**src/rtl/text_overlay_pkg.sv**
```systemverilog
// Shared constants and types for the text overlay renderer.
// Glyph geometry, the clear fill value and the control FSM states live here.
package text_overlay_pkg;

  localparam int GLYPH_W = 8;
  localparam int GLYPH_H = 16;

  localparam logic [5:0] SPACE_CODE = 6'd37;

  localparam int ATTR_BLINK = 6;
  localparam int ATTR_INV   = 7;

  localparam logic [7:0] CLEAR_CELL = {2'b00, SPACE_CODE};

  typedef enum logic {
    ST_IDLE,
    ST_CLEAR
  } state_e;

endpackage

```
**src/rtl/ascii_rom.sv**
```systemverilog
// Glyph ROM: 64 codes x 16 rows x 8 pixels, addressed as {code, glyph_row}.
// Purely combinational; callers register the result. Bit 7 is the leftmost pixel.
module ascii_rom (
  input  logic [9:0] addr_i,
  output logic [7:0] data_o
);

  always_comb begin
    data_o = 8'h00;
    case (addr_i)
      {6'd11, 4'd0}:  data_o = 8'h18;
      {6'd11, 4'd1}:  data_o = 8'h3C;
      {6'd11, 4'd2}:  data_o = 8'h66;
      {6'd11, 4'd3}:  data_o = 8'h66;
      {6'd11, 4'd4}:  data_o = 8'h66;
      {6'd11, 4'd5}:  data_o = 8'h7E;
      {6'd11, 4'd6}:  data_o = 8'h7E;
      {6'd11, 4'd7}:  data_o = 8'h66;
      {6'd11, 4'd8}:  data_o = 8'h66;
      {6'd11, 4'd9}:  data_o = 8'h66;
      {6'd11, 4'd10}: data_o = 8'h66;
      {6'd11, 4'd11}: data_o = 8'h66;
      {6'd12, 4'd0}:  data_o = 8'h7C;
      {6'd12, 4'd1}:  data_o = 8'h66;
      {6'd12, 4'd2}:  data_o = 8'h66;
      {6'd12, 4'd3}:  data_o = 8'h66;
      {6'd12, 4'd4}:  data_o = 8'h7C;
      {6'd12, 4'd5}:  data_o = 8'h7C;
      {6'd12, 4'd6}:  data_o = 8'h66;
      {6'd12, 4'd7}:  data_o = 8'h66;
      {6'd12, 4'd8}:  data_o = 8'h66;
      {6'd12, 4'd9}:  data_o = 8'h66;
      {6'd12, 4'd10}: data_o = 8'h7C;
      default:        data_o = 8'h00;
    endcase
  end

endmodule

```
**src/rtl/text_overlay_buf.sv**
```systemverilog
// Single-port character cell buffer with synchronous read and write.
// A write claims the shared address; the read data that cycle is the old cell contents.
module text_overlay_buf #(
  parameter int DEPTH = 64,
  parameter int AW    = 6
) (
  input  logic          clk_i,
  input  logic          we_i,
  input  logic [AW-1:0] waddr_i,
  input  logic [AW-1:0] raddr_i,
  input  logic [7:0]    wdata_i,
  output logic [7:0]    rdata_o
);

  logic [7:0]    mem_q [DEPTH];
  logic [7:0]    rdata_q;
  logic [AW-1:0] addr;

  assign addr    = we_i ? waddr_i : raddr_i;
  assign rdata_o = rdata_q;

  always_ff @(posedge clk_i) begin
    if (we_i) begin
      mem_q[addr] <= wdata_i;
    end
    rdata_q <= mem_q[addr];
  end

endmodule

```
**src/rtl/text_overlay.sv**
```systemverilog
// Writable ROWS x COLS text window with pixel scaling and blink/inverse attributes.
// Two-stage pixel pipeline: cell buffer read, then glyph lookup and colour select.
module text_overlay
  import text_overlay_pkg::*;
#(
  parameter int                    COLOR_BITS     = 24,
  parameter int                    COLS           = 16,
  parameter int                    ROWS           = 4,
  parameter int                    SCALE_LOG2     = 1,
  parameter int                    ORIGIN_X       = 64,
  parameter int                    ORIGIN_Y       = 128,
  parameter logic [COLOR_BITS-1:0] FG_COLOR       = 24'h000000,
  parameter logic [COLOR_BITS-1:0] BG_COLOR       = 24'hE0E0E0,
  parameter int                    BLINK_LOG2     = 5,
  parameter bit                    CLEAR_ON_RESET = 1'b1,
  localparam int                   CELLS          = ROWS * COLS,
  localparam int                   AW             = (CELLS > 1) ? $clog2(CELLS) : 1,
  localparam int                   CB             = COLOR_BITS / 3
) (
  input  logic          clk_i,
  input  logic          reset_i,
  input  logic [9:0]    hpos_i,
  input  logic [9:0]    vpos_i,
  input  logic          wr_valid_i,
  output logic          wr_ready_o,
  input  logic [AW-1:0] wr_addr_i,
  input  logic [7:0]    wr_data_i,
  input  logic          clear_i,
  output logic          busy_o,
  output logic          wr_err_o,
  output logic          active_o,
  output logic [CB-1:0] menu_blue_o,
  output logic [CB-1:0] menu_green_o,
  output logic [CB-1:0] menu_red_o
);

  localparam int WIN_W = (COLS * GLYPH_W) << SCALE_LOG2;
  localparam int WIN_H = (ROWS * GLYPH_H) << SCALE_LOG2;

  state_e        state_q, state_d;
  logic [AW-1:0] clr_idx_q, clr_idx_d;

  logic [9:0]    dx, dy, col, row;
  logic          in_win;
  logic [AW-1:0] rd_addr;
  logic [3:0]    grow;
  logic [2:0]    bit_idx;

  logic          accept, in_range;
  logic          buf_we;
  logic [AW-1:0] buf_waddr;
  logic [7:0]    buf_wdata;
  logic [7:0]    cell_rd;

  logic [BLINK_LOG2:0]   blink_q, blink_d;
  logic                  wr_err_q, wr_err_d;
  logic [3:0]            s1_grow_q, s1_grow_d;
  logic [2:0]            s1_bit_q, s1_bit_d;
  logic                  s1_win_q, s1_win_d;
  logic [COLOR_BITS-1:0] colour_q, colour_d;
  logic                  active_q, active_d;

  logic [9:0] rom_addr;
  logic [7:0] rom_data;
  logic       pix_on;

  // Window test and cell/glyph coordinates for the current beam position
  always_comb begin
    dx      = hpos_i - 10'(ORIGIN_X);
    dy      = vpos_i - 10'(ORIGIN_Y);
    in_win  = (int'(hpos_i) >= ORIGIN_X) && (int'(dx) < WIN_W) &&
              (int'(vpos_i) >= ORIGIN_Y) && (int'(dy) < WIN_H);
    col     = dx >> (3 + SCALE_LOG2);
    row     = dy >> (4 + SCALE_LOG2);
    rd_addr = in_win ? (AW'(row) * AW'(COLS) + AW'(col)) : '0;
    grow    = dy[SCALE_LOG2 +: 4];
    bit_idx = ~dx[SCALE_LOG2 +: 3];
  end

  always_ff @(posedge clk_i or negedge reset_i) begin
    if (!reset_i) begin
      state_q   <= CLEAR_ON_RESET ? ST_CLEAR : ST_IDLE;
      clr_idx_q <= '0;
    end else begin
      state_q   <= state_d;
      clr_idx_q <= clr_idx_d;
    end
  end

  always_comb begin
    state_d   = state_q;
    clr_idx_d = clr_idx_q;
    case (state_q)
      ST_IDLE: begin
        if (clear_i) begin
          state_d   = ST_CLEAR;
          clr_idx_d = '0;
        end
      end
      ST_CLEAR: begin
        if (clr_idx_q == AW'(CELLS - 1)) begin
          state_d   = ST_IDLE;
          clr_idx_d = '0;
        end else begin
          clr_idx_d = clr_idx_q + 1'b1;
        end
      end
      default: state_d = ST_IDLE;
    endcase
  end

  // Writes are only granted while the pipeline is not reading the single buffer port
  always_comb begin
    busy_o     = (state_q == ST_CLEAR);
    wr_ready_o = (state_q == ST_IDLE) && !clear_i && !in_win;
    accept     = wr_valid_i && wr_ready_o;
    in_range   = int'(wr_addr_i) < CELLS;
    buf_we     = 1'b0;
    buf_waddr  = wr_addr_i;
    buf_wdata  = wr_data_i;
    if (busy_o) begin
      buf_we    = 1'b1;
      buf_waddr = clr_idx_q;
      buf_wdata = CLEAR_CELL;
    end else if (accept && in_range) begin
      buf_we = 1'b1;
    end
  end

  text_overlay_buf #(
    .DEPTH (CELLS),
    .AW    (AW)
  ) u_buf (
    .clk_i   (clk_i),
    .we_i    (buf_we),
    .waddr_i (buf_waddr),
    .raddr_i (rd_addr),
    .wdata_i (buf_wdata),
    .rdata_o (cell_rd)
  );

  assign rom_addr = {cell_rd[5:0], s1_grow_q};

  ascii_rom u_rom (
    .addr_i (rom_addr),
    .data_o (rom_data)
  );

  always_comb begin
    blink_d   = blink_q + ((hpos_i == 10'd0 && vpos_i == 10'd0) ? 1'b1 : 1'b0);
    wr_err_d  = wr_err_q | (accept && !in_range);
    s1_grow_d = grow;
    s1_bit_d  = bit_idx;
    s1_win_d  = in_win;

    pix_on = rom_data[s1_bit_q];
    if (cell_rd[ATTR_BLINK] && blink_q[BLINK_LOG2]) begin
      pix_on = 1'b0;
    end
    if (cell_rd[ATTR_INV]) begin
      pix_on = !pix_on;
    end
    colour_d = (s1_win_q && pix_on) ? FG_COLOR : BG_COLOR;
    active_d = s1_win_q;
  end

  always_ff @(posedge clk_i or negedge reset_i) begin
    if (!reset_i) begin
      blink_q   <= '0;
      wr_err_q  <= 1'b0;
      s1_grow_q <= '0;
      s1_bit_q  <= '0;
      s1_win_q  <= 1'b0;
      colour_q  <= '0;
      active_q  <= 1'b0;
    end else begin
      blink_q   <= blink_d;
      wr_err_q  <= wr_err_d;
      s1_grow_q <= s1_grow_d;
      s1_bit_q  <= s1_bit_d;
      s1_win_q  <= s1_win_d;
      colour_q  <= colour_d;
      active_q  <= active_d;
    end
  end

  assign wr_err_o     = wr_err_q;
  assign active_o     = active_q;
  assign menu_blue_o  = colour_q[3*CB-1:2*CB];
  assign menu_green_o = colour_q[2*CB-1:CB];
  assign menu_red_o   = colour_q[CB-1:0];

endmodule

```
**config.mk**
```make
export PLATFORM = asap7
export DESIGN_NAME = text_overlay
export DESIGN_NICKNAME = d
export VERILOG_FILES = /design/src/rtl/text_overlay_pkg.sv /design/src/rtl/ascii_rom.sv /design/src/rtl/text_overlay_buf.sv /design/src/rtl/text_overlay.sv
export SDC_FILE = /design/constraint.sdc
export NUM_CORES = 1
export LEC_CHECK = 0
export BUFFER_PORTS_ARGS = -buffer_cell BUFx4_ASAP7_75t_R
export CAP_MARGIN = 5
export CORE_MARGIN = 1.2
export CORE_UTILIZATION = 55
export CORNER = BC
export CTS_CLUSTER_SIZE = 30
export DETAILED_ROUTE_END_ITERATION = 6
export GPL_TIMING_DRIVEN = 1
export MAX_ROUTING_LAYER = M5
export PLACE_DENSITY = 0.76
export SYNTH_ARGS = -nofsm -noshare
export SYNTH_HDL_FRONTEND = slang
export SYNTH_SLANG_ARGS = --single-unit
```
**constraint.sdc**
```tcl
# times in ps, capacitances in fF
create_clock -name clk_i -period 325 [get_ports clk_i]
set_clock_uncertainty 5 [all_clocks]
set_input_delay 65 -clock clk_i [delete_from_list [all_inputs] [get_ports clk_i]]
set_output_delay 65 -clock clk_i [all_outputs]
set_load 10 [all_outputs]
```
==> impl_results.md, run 1 <==
* Congestion Overflow GR at 0
* # diodes at 0
* CP Data Arrival Time at 378 ps
* Core ar. at 693 um^2
* M3 WL at 4300 um
* R2R Setup Slk at 8 ps
* Storage element area at 160 um^2
* Hold path cells at 3
* CTS Buffer Depth at 3
* Port Buf Inserts at 49
* Tmin final at 317 ps
* Dpl cells at 3123
* RSZ-0062 raised after global routing: no
* CTS sink count at 543
* WHS Endpoint: s1_grow_q[1]
* Slew HR at 63.4%
* Detailed-route wire length per cell at 2.73 um
* Die width at 28.9 um
* Clock Pin Slew Worst Setup and Hold Paths at 15 ps
* Root buf cell: BUFx8
* Mapped Area at 387 um^2
* Pin count of the biggest net entering global routing at 59
* Crit. End Element: register
* Final wirelength at 8710 um
* DRT iter0 DRCs at 729
* Fillers at 3289
* Global Route Usage Sum at 15.7%
* Crit Path Class: register to register
* CP required at 386 ps
* Status: complete, no violations
* Final period utilization at 97.6%
* Row count at 97
* Critical Path Start Type: register
* Async SR Flop Fraction at 4.24%
* Final Slew Violations at 0
* Hold path start: vpos_i[2]
* M4 routed WL at 946 um
* DRC at 0
* Initial Utilization at 55.8%
* RePlAce Congestion at 0.674
* Non-Filler Instances at 3194
* M2 wire length at 3240 um
* Lkg Pwr at 293 nW
* Vias at 26.9k
* Max cap viols at 0
* Netlist cell types at 39
* Layout Area Growth over Synthesis at 7.22%
* Synth Flop Type: DFFHQNx1
* # setup viols final at 0
* Mapped Cells at 2910
* 1st-pass router iterations at 4
* Multi-input gate area at 195 um^2
* Power Total at 0.0129 W
* Clock insertion delay at the later pin of the skew report at 81 ps
* Die Height at 28.9 um
* Highest fanout seen on the critical path at 16
* IO Count at 66
* ANT nets after route at 0
* First-pass GRT wire length at 13200 um
* Avg Cell Area, Syn at 0.133 um^2
* Hold crit path type: input pin to register
* Yosys warnings at 1
* FF+latch count, synth at 543
* RR Endpoint: u_buf.mem_q[62][1]
* Vias in the first global route at 24.4k
* Reg2reg start: busy_o
* Fmax at 3150 MHz
* Nets at 2967
* R2R depth at 11
* Slew @ Worst Pin at 117 ps
* Vias per cell at 8.43
* Sequential share of the synthesized area at 41.5%
* Fin. Hold Viols at 0
* H-tree Lvls at 1
* Pwr dens at 31100 nW/um^2
* TritonCTS buffer count at 28
* HPWL after DPL at 5930 um
* Fraction of layout cells with a size suffix above 1 at 39.1%
* DIE AREA at 836 um^2
* CP startpoint: busy_o
* CTS tree: done
* VDD IR max at 9980 uV
[final cells by class]
type                       count  share of cell area, %
sequential                   543                   38.7
inverter                      28                  0.306
tie                           39                  0.411
clock inverter                 9                  0.211
clock buffer                  43                   2.96
multi-input combinational   1979                   47.1
timing repair buffer         310                   8.66
tap                          243                   1.71
[registers in the layout (all words and copies together), names as in the netlist]
| name | count |
|---|---|
| colour_q | 1 |
| clr_idx_q | 6 |
| active_d | 1 |
| blink_q | 6 |
| s1_grow_q | 4 |
| u_buf.rdata_o | 8 |
| active_o | 1 |
| busy_o | 1 |
| u_buf.mem_q | 512 |
| s1_bit_q | 3 |
[worst max-delay path by stage]
stage                               to  slack (ps)  cells past startpoint
global route        u_buf.mem_q[62][4]           3                     11
CTS                 u_buf.mem_q[62][3]           4                     11
detailed placement    u_buf.rdata_o[3]         -36                     11
finish              u_buf.mem_q[62][1]           8                     11
floorplan           u_buf.mem_q[48][6]          -5                     12
global placement      u_buf.rdata_o[3]         -37                     11
[power breakdown]
| part | switching [W] | internal [W] |
|---|---|---|
| Combinational | 0.00286 | 0.00337 |
| Sequential | 0.000618 | 0.00403 |
| Clock | 0.000925 | 0.00110 |
[critical path, stage by stage, from the launching register on]
cell,delay [ps]
DFFASRHQNx1,51
BUFx6f,18
INVx2,9
AO21x1,17
OR3x4,41
NAND2x2,29
OR4x1,29
BUFx6f,22
NOR2x1,21
BUFx6f,21
NOR2x1,8
AO21x1,12
[stage by stage]
step                area (um^2)  hold slack (ps)  TNS [ps]  util (%)  setup slack, ps
detailed placement          400             31.1     -9340      57.7            -36.4
finish                      415             11.7         0      59.8             7.90
global placement            400             29.4     -9421      57.7            -36.7
global route                415             5.35         0      59.8             2.76
CTS                         415             4.88         0      59.8             4.22
floorplan                   395             28.6      -153         -            -5.50
[synthesized netlist by cell type (all sizes together) (36+ instances only)]
cell / number / area share, %
DFFHQN: 520 / 39
OAI22: 36 / 1.4
BUF: 358 / 8.3
OA21: 566 / 15
OR3: 111 / 2.5
AO21: 281 / 6.4
OR4: 37 / 0.98
AND3: 196 / 4.4
NAND2: 427 / 9.7
OA211: 69 / 2.1
OA33: 64 / 2.4
NOR2: 102 / 2.3
[layer usage]
metal	global-route usage, %	part of all wire, %	vias up
M1	-	-	10100
M3	25.3	49	1654
M7	-	0	-
M2	29.2	37	15000
M4	2.24	11	160
M5	1.89	2.6	0
M6	-	0	0
[logic make-up (layout without fill, tap and decap cells)]
group | Yosys count | after routing | synth area share (%)
other cells | 2 | 39 | 0.0226
simple gates | 911 | 911 | 20.8
buf+inv | 386 | 390 | 8.67
flops | 543 | 543 | 41.5
compound gates | 1055 | 1055 | 28.5
xor+xnor | 13 | 13 | 0.539
[cells in the final DEF (no fill, tap or decap), types with 5 or more instances in the layout]
| cell type | count |
|---|---|
| OR3x1 | 109 |
| OA33x2 | 64 |
| OAI22x1 | 36 |
| DFFHQNx1 | 520 |
| OR2x2 | 15 |
| OAI21x1 | 5 |
| BUFx6f | 137 |
| XNOR2x2 | 7 |
| BUFx2 | 18 |
| BUFx12 | 7 |
| INVx1 | 26 |
| TIELOx1 | 16 |
| NAND2x1 | 390 |
| NAND2x2 | 37 |
| AOI21x1 | 18 |
| INVx5 | 6 |
| AND3x1 | 196 |
| DFFASRHQNx1 | 23 |
| TIEHIx1 | 23 |
| NOR2x1 | 101 |
| AND2x2 | 14 |
| OA211x2 | 69 |
| BUFx16f | 26 |
| AO21x1 | 281 |
| OR4x1 | 37 |
| XOR2x2 | 6 |
| BUFx3 | 105 |
| OA21x2 | 566 |
| BUFx4 | 49 |
[timing repair]
item	CTS	global route
hold buffers	18	0
gates resized for setup	0	0
hold endpoints to repair	30	0
setup endpoints to repair	0	33
setup buffers	0	1
(Power assumes the default switching activity.)
==> run 2: changes to the inputs <==
PLACE_DENSITY = 0.86   (was 0.76)
RECOVER_POWER = 100   (was default)
REMOVE_ABC_BUFFERS = 1   (was default)
==> run 2 against run 1 <==
  * Sequential cell count stayed put
  * Worst hold slack lost 6.9 ps
  * Total power down 1.3%
  * Global-route usage hardly changed
  * First-iteration DRC count increased by 19%
  * Cell count down 0.85%
  * Register-to-register slack got worse by 2 ps
  * Critical path depth decreased by 1
  * Sequential share of layout area increased by 0.81 points
  * Final area is 2.0% lower
  * Worst setup slack got worse by 1.6 ps
  * Combinational power is 2% lower
  * Largest cell class unchanged
==> impl_results.md, run 2 (same netlist as run 1, synthesis figures left out) <==
* DRC at 0
* Global Route Usage Sum at 15.7%
* Highest fanout seen on the critical path at 34
* Hold-fix buffers at CTS at 12
* CTS sink count at 543
* Fraction of layout cells with a size suffix above 1 at 37.2%
* CP required at 386 ps
* Setup TNS at 0 ps
* Dpl cells at 3101
* Crit path max-delay family: compound AO/OA/AOI/OAI gates
* Slew HR at 64.0%
* Vias in the first global route at 24.1k
* CP Data Arrival Time at 379 ps
* H-tree Lvls at 1
* Vias per cell at 8.65
* Initial Utilization at 55.8%
* First-pass GRT wire length at 13200 um
* Core ar. at 693 um^2
* Crit. End Element: register
* DRT iter0 DRCs at 864
* Fillers at 3082
* Pwr dens at 31300 nW/um^2
* Storage element area at 160 um^2
* Hold path cells at 3
* Die Height at 28.9 um
* Nets at 2941
* Hold crit path type: input pin to register
* RSZ-0062 raised after global routing: no
* DIE AREA at 836 um^2
* Max cap viols at 0
* Reg2reg start: busy_o
* Status: complete, no violations
* Pre-CTS setup slack at -46.8 ps
* Detailed-route wire length per cell at 2.75 um
* RePlAce Congestion at 0.682
* Most frequent cells in the layout: 566 x OA21x2, 520 x DFFHQNx1, 427 x NAND2x1
* CTS tree: done
* Fmax at 3140 MHz
* Most flops, register: u_buf.mem_q
* Largest stage delay on the critical path at 47 ps
* Clock insertion delay at the later pin of the skew report at 80 ps
* Root buf cell: BUFx8
* R2R depth at 10
* VDD IR max at 14400 uV
* Post-CTS resize count at 0
* Slew @ Worst Pin at 115 ps
* Critical Path Start Type: register
* Worst Slack Setup Final at 6.33 ps
* Clock Pin Slew Worst Setup and Hold Paths at 14 ps
* WHS Endpoint: s1_bit_q[0]
* Crit path cell chain: INVx2 > NAND2x1 > AND5x2 > BUFx6f > BUFx3 > OA21x2 > OA33x2 > OA211x2 > OAI22x1 > OR4x1
* Port Buf Inserts at 49
* Fin. Hold Viols at 0
* Post-CTS setup buffers at 0
* Multi-input gate area at 193 um^2
* IO Count at 66
* R2R Setup Slk at 6 ps
* Pin count of the biggest net entering global routing at 65
* # setup viols final at 0
* Crit Path Class: register to register
* Tmin final at 319 ps
* Final period utilization at 98.1%
* Hold path start: hpos_i[1]
* Largest register FFs at 512
* 1st-pass router iterations at 4
* Congestion Overflow GR at 0
* HPWL after DPL at 5890 um
* CP startpoint: busy_o
* Non-Filler Instances at 3167
* Vias at 27.4k
* Post-place instance area at 395 um^2
* Layout Area Growth over Synthesis at 5.03%
* Commonest non-fill, non-tap cell in the layout: OA21x2
* Final Slew Violations at 0
* Final instance area at 406 um^2
* CTS Buffer Depth at 3
* Lkg Pwr at 277 nW
* # diodes at 0
* Die width at 28.9 um
* CP Buf/Inv Count at 3
* TritonCTS buffer count at 28
* ANT nets after route at 0
* RR Endpoint: u_buf.rdata_o[4]
* Power Total at 0.0127 W
* Final wirelength at 8710 um
* Row count at 97
* Slowest cell on crit path: DFFASRHQNx1
==> run 2: report_power, final <==
group	leakage [nW]	internal, W	switching, W
sequential	73.1	0.00404	0.000608
clock	12.9	0.00109	0.000917
combinational	191	0.00327	0.00282
total	277	0.00839	0.00434
==> run 2: worst min-delay path, delay by kind of cell <==
| family | cells | cell delay (ps) |
|---|---|---|
| buffers and inverters | 3 | 33 |
==> run 2: worst max-delay path by stage <==
stage,endpoint,slack (ps),cells after the start
2_1_floorplan,u_buf.mem_q[30][7],-906,8
3_3_place_gp,u_buf.rdata_o[2],-46,12
3_5_place_dp,u_buf.rdata_o[3],-47,12
4_1_cts,u_buf.mem_q[26][2],21,11
5_1_grt,u_buf.mem_q[52][2],5,10
6_report,u_buf.rdata_o[4],6,10
==> run 2: per-layer routing <==
metal	vias up	wire [um]	global-route usage (%)
M1	10100	-	-
M2	15000	3000	29.0
M3	2114	4330	25.2
M4	168	1190	2.44
M5	0	199	1.80
M6	0	0	-
M7	-	0	-
==> run 2: area by class of cell <==
| cell class | instances | area share (%) |
|---|---|---|
| tie cells | 39 | 0.420 |
| repair buffers | 284 | 7.29 |
| clock buffers | 41 | 2.98 |
| well taps | 243 | 1.74 |
| clock inverters | 10 | 0.284 |
| multi-input cells | 1979 | 47.5 |
| flip-flops and latches | 543 | 39.5 |
| inverters | 28 | 0.305 |
==> run 2: stage by stage <==
step | hold slack (ps) | utilization, %
2_1_floorplan | 28.6 | -
3_3_place_gp | 29.2 | 57.1
3_5_place_dp | 29.1 | 57.1
4_1_cts | 0.166 | 59.1
5_1_grt | 0.208 | 58.6
6_report | 4.82 | 58.6
